===== config.mk =====
export PLATFORM = ihp-sg13g2
export DESIGN_NAME = uart_tx_fifo_flat
export DESIGN_NICKNAME = d
export VERILOG_FILES = /design/src/rtl/uart_tx_fifo_if.sv /design/src/rtl/uart_tx_fifo.sv /design/src/flat_wrapper.sv
export SDC_FILE = /design/constraint.sdc
export NUM_CORES = 1
export LEC_CHECK = 0
export BUFFER_PORTS_ARGS = -buffer_cell sg13g2_buf_1
export CAP_MARGIN = 20
export CORE_ASPECT_RATIO = 0.8
export CORE_MARGIN = 20
export CORE_UTILIZATION = 55
export CTS_CLUSTER_DIAMETER = 200
export DETAILED_ROUTE_END_ITERATION = 12
export HOLD_SLACK_MARGIN = 0.05
export PLACE_DENSITY = 0.87
export SLEW_MARGIN = 25
export SYNTH_ARGS = -nofsm -noshare
export SYNTH_HDL_FRONTEND = slang
export SYNTH_SLANG_ARGS = --single-unit

===== constraint.sdc =====
create_clock -name clk -period 1.88 [get_ports clk]
set_input_delay 0.188 -clock clk [delete_from_list [all_inputs] [get_ports clk]]
set_output_delay 0.188 -clock clk [all_outputs]
set_load 0.02 [all_outputs]

===== src/rtl/uart_tx_fifo_if.sv =====
// -----------------------------------------------------------------------------
// uart_tx_fifo_if
// Bundles the byte-queue side (wr/wd/ovfclr), the transmitter side
// (txbusy/load/d) and the status outputs of uart_tx_fifo.
//   master : drives wr, wd, ovfclr, txbusy; observes load, d, full, empty,
//            count, ovf
//   slave  : the FIFO itself (mirror of master)
// AW must match the AW of the attached uart_tx_fifo.
// -----------------------------------------------------------------------------
interface uart_tx_fifo_if #(
    parameter int AW = 4
) ();
    logic          wr;
    logic [7:0]    wd;
    logic          ovfclr;
    logic          txbusy;
    logic          load;
    logic [7:0]    d;
    logic          full;
    logic          empty;
    logic [AW:0]   count;
    logic          ovf;

    modport master (
        output wr, wd, ovfclr, txbusy,
        input  load, d, full, empty, count, ovf
    );

    modport slave (
        input  wr, wd, ovfclr, txbusy,
        output load, d, full, empty, count, ovf
    );
endinterface


===== src/rtl/uart_tx_fifo.sv =====
// -----------------------------------------------------------------------------
// uart_tx_fifo
// Byte FIFO (2**AW deep) feeding a UART transmitter. A small sequencer pops a
// byte whenever the transmitter is idle, presents it on d and strobes load for
// one cycle, then waits one guard cycle for txbusy to rise.
//   clk    : system clock, rising edge
//   rst_n  : asynchronous active-low reset
//   bus    : uart_tx_fifo_if.slave
//            wr/wd   - enqueue strobe and byte (dropped when full, sets ovf)
//            ovfclr  - clears the sticky overflow flag (a drop wins)
//            txbusy  - transmitter busy, sampled only while idle
//            load/d  - registered one-cycle load strobe and popped byte
//            full/empty/count/ovf - registered status
// -----------------------------------------------------------------------------
module uart_tx_fifo #(
    parameter int AW = 4
) (
    input  logic          clk,
    input  logic          rst_n,
    uart_tx_fifo_if.slave bus
);
    localparam int unsigned   DEPTH     = 2**AW;
    localparam logic [AW:0]   DEPTH_CNT = (AW+1)'(DEPTH);

    typedef enum logic [1:0] {
        IDLE  = 2'd0,
        LOAD  = 2'd1,
        GUARD = 2'd2
    } state_t;

    state_t          state;
    state_t          state_next;

    logic [7:0]      mem [DEPTH];
    logic [AW-1:0]   wp;
    logic [AW-1:0]   rp;
    logic [AW:0]     count;
    logic            load_q;
    logic [7:0]      d_q;
    logic            ovf_q;

    logic            full;
    logic            empty;
    logic            push;
    logic            drop;
    logic            pop;

    // Status comes from the count register only.
    assign full  = (count == DEPTH_CNT);
    assign empty = (count == '0);
    assign push  = bus.wr & ~full;
    assign drop  = bus.wr & full;

    always_comb begin
        state_next = state;
        pop        = 1'b0;
        case (state)
            IDLE: begin
                if (!empty && !bus.txbusy) begin
                    pop        = 1'b1;
                    state_next = LOAD;
                end
            end
            LOAD:    state_next = GUARD;
            GUARD:   state_next = IDLE;
            default: state_next = IDLE;
        endcase
    end

    always_ff @(posedge clk or negedge rst_n) begin
        if (!rst_n) begin
            state  <= IDLE;
            wp     <= '0;
            rp     <= '0;
            count  <= '0;
            load_q <= 1'b0;
            d_q    <= '0;
            ovf_q  <= 1'b0;
        end else begin
            state  <= state_next;
            // load is its own flop so it is glitch-free and high only in LOAD.
            load_q <= (state_next == LOAD);
            if (push) begin
                wp <= wp + AW'(1);
            end
            if (pop) begin
                rp  <= rp + AW'(1);
                d_q <= mem[rp];
            end
            case ({push, pop})
                2'b10:   count <= count + (AW+1)'(1);
                2'b01:   count <= count - (AW+1)'(1);
                default: count <= count;
            endcase
            if (drop) begin
                ovf_q <= 1'b1;
            end else if (bus.ovfclr) begin
                ovf_q <= 1'b0;
            end
        end
    end

    // Storage is deliberately not reset; slots are only read after a write.
    always_ff @(posedge clk) begin
        if (push) begin
            mem[wp] <= bus.wd;
        end
    end

    assign bus.load  = load_q;
    assign bus.d     = d_q;
    assign bus.full  = full;
    assign bus.empty = empty;
    assign bus.count = count;
    assign bus.ovf   = ovf_q;
endmodule


===== src/flat_wrapper.sv =====
// flat-port wrapper written by rule: the top's interface ports become plain ports
module uart_tx_fifo_flat 
#(
    parameter int AW = 4
)
  (clk, rst_n, bus_wr, bus_wd, bus_ovfclr, bus_txbusy, bus_load, bus_d, bus_full, bus_empty, bus_count, bus_ovf);
  uart_tx_fifo_if #(.AW(AW)) bus_i ();
  input  logic clk;
  input  logic rst_n;
  input wire logic [$bits(bus_i.wr)-1:0] bus_wr;
  input wire logic [$bits(bus_i.wd)-1:0] bus_wd;
  input wire logic [$bits(bus_i.ovfclr)-1:0] bus_ovfclr;
  input wire logic [$bits(bus_i.txbusy)-1:0] bus_txbusy;
  output wire logic [$bits(bus_i.load)-1:0] bus_load;
  output wire logic [$bits(bus_i.d)-1:0] bus_d;
  output wire logic [$bits(bus_i.full)-1:0] bus_full;
  output wire logic [$bits(bus_i.empty)-1:0] bus_empty;
  output wire logic [$bits(bus_i.count)-1:0] bus_count;
  output wire logic [$bits(bus_i.ovf)-1:0] bus_ovf;
  assign bus_i.wr = bus_wr;
  assign bus_i.wd = bus_wd;
  assign bus_i.ovfclr = bus_ovfclr;
  assign bus_i.txbusy = bus_txbusy;
  assign bus_load = bus_i.load;
  assign bus_d = bus_i.d;
  assign bus_full = bus_i.full;
  assign bus_empty = bus_i.empty;
  assign bus_count = bus_i.count;
  assign bus_ovf = bus_i.ovf;
  uart_tx_fifo #(.AW(AW)) u_core (.clk(clk), .rst_n(rst_n), .bus(bus_i));
endmodule

== Yosys cells after proc, flatten, opt, wreduce, memory -nomap -nowiden ==
Memories as Yosys holds them, arrays and structs flattened. A register that Yosys moved wholly into a read port is not among the register bits.
Cells that the tools add are included.
Widths: inputs -> output; s select.

* Bits in registers: 17
* RAM bits: 128
* Input port bits: 13
* Output and inout bits: 17
* Word-level logic and storage cells: 36
* Memories kept: 1

{| class="wikitable"
|+ Memory list
! name !! words !! width !! read ports !! clocked after memory_dff !! write ports !! RTL line !! RTL
|-
| u_core.mem || 16 || 8 || 1 || 1 || 1 || uart_tx_fifo.sv:34 || <nowiki>logic [7:0] mem [DEPTH];</nowiki>
|}

* Add/sub/neg operators: 4
* Equal/unequal tests: 5
* Mux-type cells: 9
* Bitwise operators: 3
* Reductions and logical operators: 8

{| class="wikitable"
|+ Operators by type and width
! operator !! number
|-
| $pmux 5 s2 || 1
|-
| $add 4x1->4 const B || 2
|-
| $eq 2x1->1 const B || 3
|-
| $mux 1 || 6
|-
| $add 5x1->5 const B || 1
|-
| $eq 5x5->1 const B || 1
|-
| $logic_not 5->1 || 1
|-
| $sub 5x1->5 const B || 1
|-
| $pmux 2 s2 || 1
|-
| $reduce_bool 2->1 || 2
|-
| $logic_not 1->1 || 3
|-
| $and 1x1->1 || 2
|-
| $eq 2x2->1 const B || 1
|-
| $logic_not 2->1 || 1
|-
| $mux 2 || 1
|-
| $logic_and 1x1->1 || 1
|-
| $not 1->1 || 1
|}

== Longest topological paths before layout ==
* Word-level depth: 7
* Depth in mapped cells: 8
* Gate-level depth less buffers: 5

== Worst setup path before layout ==
No wires, ideal clock.

* Path type: flip-flop to flip-flop
* From: reg u_core.count[2], in the netlist u_core.bus.count[2]
* To: mem u_core.mem[15][0]
* Library setup time: 0.119 ns
* Arrival time: 1.166 ns
* Required time: 1.761 ns
* Slack: 0.594 ns
* Stages on the path, launching flop included: 8
* Path buffers: 3
* Period minus slack after synthesis: 1.286 ns
* Path through: dfrbpq_1 > buf_16 > or4_1 > buf_4 > o21ai_1 > nor3_2 > buf_8 > mux2_1

* Longest elaborated chain between the ends: 5

{| class="wikitable"
|+ Ends and longest elaborated chain
! element !! RTL line !! RTL
|-
| start, declared || uart_tx_fifo.sv:37 || <nowiki>logic [AW:0] count;</nowiki>
|-
| start signal, assigned || uart_tx_fifo.sv:91 || <nowiki>2'b10: count <= count + (AW+1)'(1);</nowiki>
|-
| start signal, assigned || uart_tx_fifo.sv:92 || <nowiki>2'b01: count <= count - (AW+1)'(1);</nowiki>
|-
| start signal, assigned || uart_tx_fifo.sv:93 || <nowiki>default: count <= count;</nowiki>
|-
| $eq 5x5->1 || uart_tx_fifo.sv:49 || <nowiki>assign full = (count == DEPTH_CNT);</nowiki>
|-
| $not 1->1 || uart_tx_fifo.sv:51 || <nowiki>assign push = bus.wr & ~full;</nowiki>
|-
| $and 1x1->1 || uart_tx_fifo.sv:51 ||
|-
| $mux 1 || uart_tx_fifo.sv:105 || <nowiki>if (push) begin</nowiki>
|-
| $mux 1 (not written as such) || uart_tx_fifo.sv:106 || <nowiki>mem[wp] <= bus.wd;</nowiki>
|-
| end, declared || uart_tx_fifo.sv:34 ||
|}

No other way between the ends.

== Worst setup path in the final report ==
* From: reg u_core.count[3], in the netlist u_core.bus.count[3]
* To: mem u_core.mem[10][4]

Same word-level chain as after synthesis.

==> impl_metrics.csv <==
group,metric,value,unit
worst_setup_path,crit_start,"u_core.bus.count[3]",
cts,clockBufferDepth,3,
floorplan,start_util,0.572,
worst_setup_path,startpoint_type,"flop",
sta,period_share,0.902,
sta,relSlewSlack,0.703,
power_and_ir_drop,peakVddDrop,6.22,mV
synthesis,yosys_warnings,1,
floorplan,tap_cells,0,
sta,min_period,1700,ps
synthesis,synth_xor_area_frac,0.0112,
floorplan,floorplan.die_area,37600,µm²
cts,insertion_delay,370,ps
synthesis,synth_comb_area_leader,"multiplexers",
cts,cts_sinks,152,
detailed_routing,first_pass_iters,4,
placement,detailed_place_hpwl,16.3,mm
worst_hold_path,worstHoldStart,"bus_wd[1]",
cts,htree_levels,5,
run,drv_cap,0,
worst_setup_path,max_stage_delay,340,ps
floorplan,ios,30,
placement,port_buffers,29,
worst_setup_path,critPathKind,"reg2reg",
cells_and_area,fin_nets,696,
floorplan,die_h,177,µm
synthesis,ys_top_cells_by_area,"dfrbpq_1, mux2_1, mux4_1",
worst_setup_path,path_cells,"nor4_1 > a21oi_2 > buf_1 > nand3_1 > buf_1 > mux2_1",
worst_setup_path,cp_slowest_cell,"nor4_1",
global_routing,grt_pass1_wl,34.6,mm
detailed_routing,wl_per_cell,32.4,µm
worst_setup_path,arrival,1940,ps
global_routing,antenna_found_initial,0,
cts,cts_buffers,49,
worst_hold_path,hold_path_class,"in2reg",
synthesis,synth.distinct_cells,36,
power_and_ir_drop,power_frac_clock,0.255,
synthesis,ys_seq_elements,152,
run_status,violations,"max-fanout violations",
detailed_routing,drc,0,
sta,rsz0062_at_grt,"no",
cts,cts_setup_buffers,0,
worst_setup_path,critPathMostFrequentCell,"buf_1",
sta,slew_viol_final,0,
synthesis,syn_area_per_cell,27.4,µm²
detailed_routing,postRouteAntennaNets,0,
worst_setup_path,required,2130,ps
synthesis,synth.top_cell.area_share,0.574,
global_routing,track_usage,0.0821,
worst_setup_path,path_max_fanout,8,
sta,worstMarginPinSlew,744,ps
detailed_routing,vias,4290,
worst_setup_path,r2r_slack,180,ps
synthesis,synth-compound-area-share,0.0108,
power_and_ir_drop,power_frac_comb,0.242,
power_and_ir_drop,pwr_density_cell,920,nW/µm²
sta,max_freq,0.589,GHz
sta,hold_slack,79.4,ps
synthesis,synth_ff_type,"dfrbpq_1",
placement,gp_congestion,0.475,
synthesis,yosys.area_share.simple,0.0481,
synthesis,synth_cells,474,
detailed_routing,wl,22.3,mm
sta,hold_violations,0,
synthesis,synth_largest_area_cell,"dfrbpq_1",
detailed_routing,drt_iter0_markers,240,
synthesis,synthMuxAreaShare,0.308,
cts,clk_pin_slew_worst_paths,30,ps
synthesis,syn_area,13000,µm²
sta,drv_fanout,1,
global_routing,grt_max_degree,17,
floorplan,core,22700,µm²
power_and_ir_drop,internal_power,11.2,mW
sta,clock_skew,5.63,ps
sta,setup_violations,0,
cells_and_area,syn_to_final_growth,19.6,%
cells_and_area,insertedDiodeCount,0,
global_routing,grt_overflow,0,
cells_and_area,drive_above_1_share,0.0885,
floorplan,fp.dieW,212,µm
synthesis,synth-seq-area-share,0.574,
worst_setup_path,reg2reg_from,"u_core.bus.count[3]",
global_routing,grt_pass1_vias,4695,
run_status,status,"finished with violations",
cts,cts_tree,"built",
worst_setup_path,end_kind,"flop",
cts,clockRootBuffer,"buf_8",
floorplan,rows,35,
power_and_ir_drop,swShare,0.219,
detailed_routing,viasPerCell,6.23,
power_and_ir_drop,p_leak,584,nW
sta,fin_tns_setup,0,ps
power_and_ir_drop,p_seq_frac,0.504,
power_and_ir_drop,power.switching,3.13,mW
[worst max-delay path: cells and delay by family (launching register included)]
kind | cells | cell delay [ps]
multiplexers | 1 | 200
buffers and inverters | 2 | 390
flip-flops | 1 | 230
AO/OA/AOI/OAI | 1 | 250
AND/OR/NAND/NOR | 2 | 510
[cells in the final DEF, fill, tap and decap left out, drive strengths merged, types with 3 or more instances in the layout]
cell type,n
nor2b,7
nand3,12
nor2,9
nand2,6
mux2,140
nand4,4
dlygate4sd3,4
a221oi,3
mux4,38
dfrbpq,152
nor3,7
xnor2,8
tiehi,128
o21ai,4
inv,13
buf,130
and4,6
[cell families after synthesis]
family                 after synthesis
AO/OA/AOI/OAI                       12
XOR/XNOR                            10
buffers and inverters               59
flip-flops                         152
multiplexers                       178
other                                1
AND/OR/NAND/NOR                     62
[timing repair]
action                                 CTS  global route
hold buffers                             4             0
setup endpoints to repair                0             0
resized for setup                        0             0
endpoints found under the hold margin    5             0
[worst paths after layout]
check	cells past startpoint	to
setup / recovery	6	u_core.mem[10][4]
hold / removal	2	u_core.mem[12][1]
setup reg to reg	6	u_core.mem[10][4]
hold reg to reg	1	u_core.state[1]
max in group asynchronous	3	u_core.bus.count[3]
min in group asynchronous	1	u_core.bus.d[1]
[Yosys cell counts (2+ instances only)]
cell type and instances:
dfrbpq_1 152, mux2_1 139, mux4_1 38, buf_1 27, buf_2 12, nand3_1 12, buf_4 10, nor2_1 9
xnor2_1 8, nor2b_1 7, and4_1 6, nand2_1 6, nor3_1 5, buf_8 4, inv_1 4, nand4_1 4
o21ai_1 4, a221oi_1 3, a21o_1 2, and2_1 2, nand2b_1 2, nand3b_1 2, nor3_2 2, xor2_1 2
[cell type report]
class	count	area, µm²
Clock buffer	49	1500
Clock inverter	8	43.5
Fill cell	893	7150
Inverter	5	32.7
Multi-Input combinational cell	262	4900
Sequential cell	152	7450
Tie cell	128	929
Timing Repair Buffer	85	664
[power by group through the flow]
stage                     sequential [mW]  combinational [mW]  clock [mW]
after floorplan                      6.96                2.83           0
after global placement               7.13                3.31           0
after detailed placement             7.22                3.41           0
after CTS                            7.20                3.45        3.66
after global routing                 7.31                3.67        3.81
final                                7.19                3.45        3.64
[per-stage QoR]
step	instances	util	setup slack (ps)	power, mW	cell area (µm²)
CTS	689	0.685	204	14.3	15500
detailed placement	628	0.613	199	10.6	13900
global placement	628	0.613	228	10.4	13900
finish	689	0.685	184	14.3	15500
floorplan	601	-	594	9.79	13900
global route	689	0.685	65.5	14.8	15500
[layer usage]
metal	share of wire	GRT usage	vias to the layer above	wire, µm
Metal5	0	0	-	0
Metal1	-	-	2212	-
Metal4	0.022	0.000480	0	488
Metal3	0.46	0.136	85	10300
Metal2	0.52	0.199	1993	11500
[state kept, by name, summed over array words and instances (netlist names)]
signal / count
u_core.bus.d: 8
u_core.wp: 4
u_core.bus.ovf: 1
u_core.state: 2
u_core.bus.count: 5
u_core.mem: 128
u_core.rp: 4
Note: power is estimated with default switching activity, not from simulation.
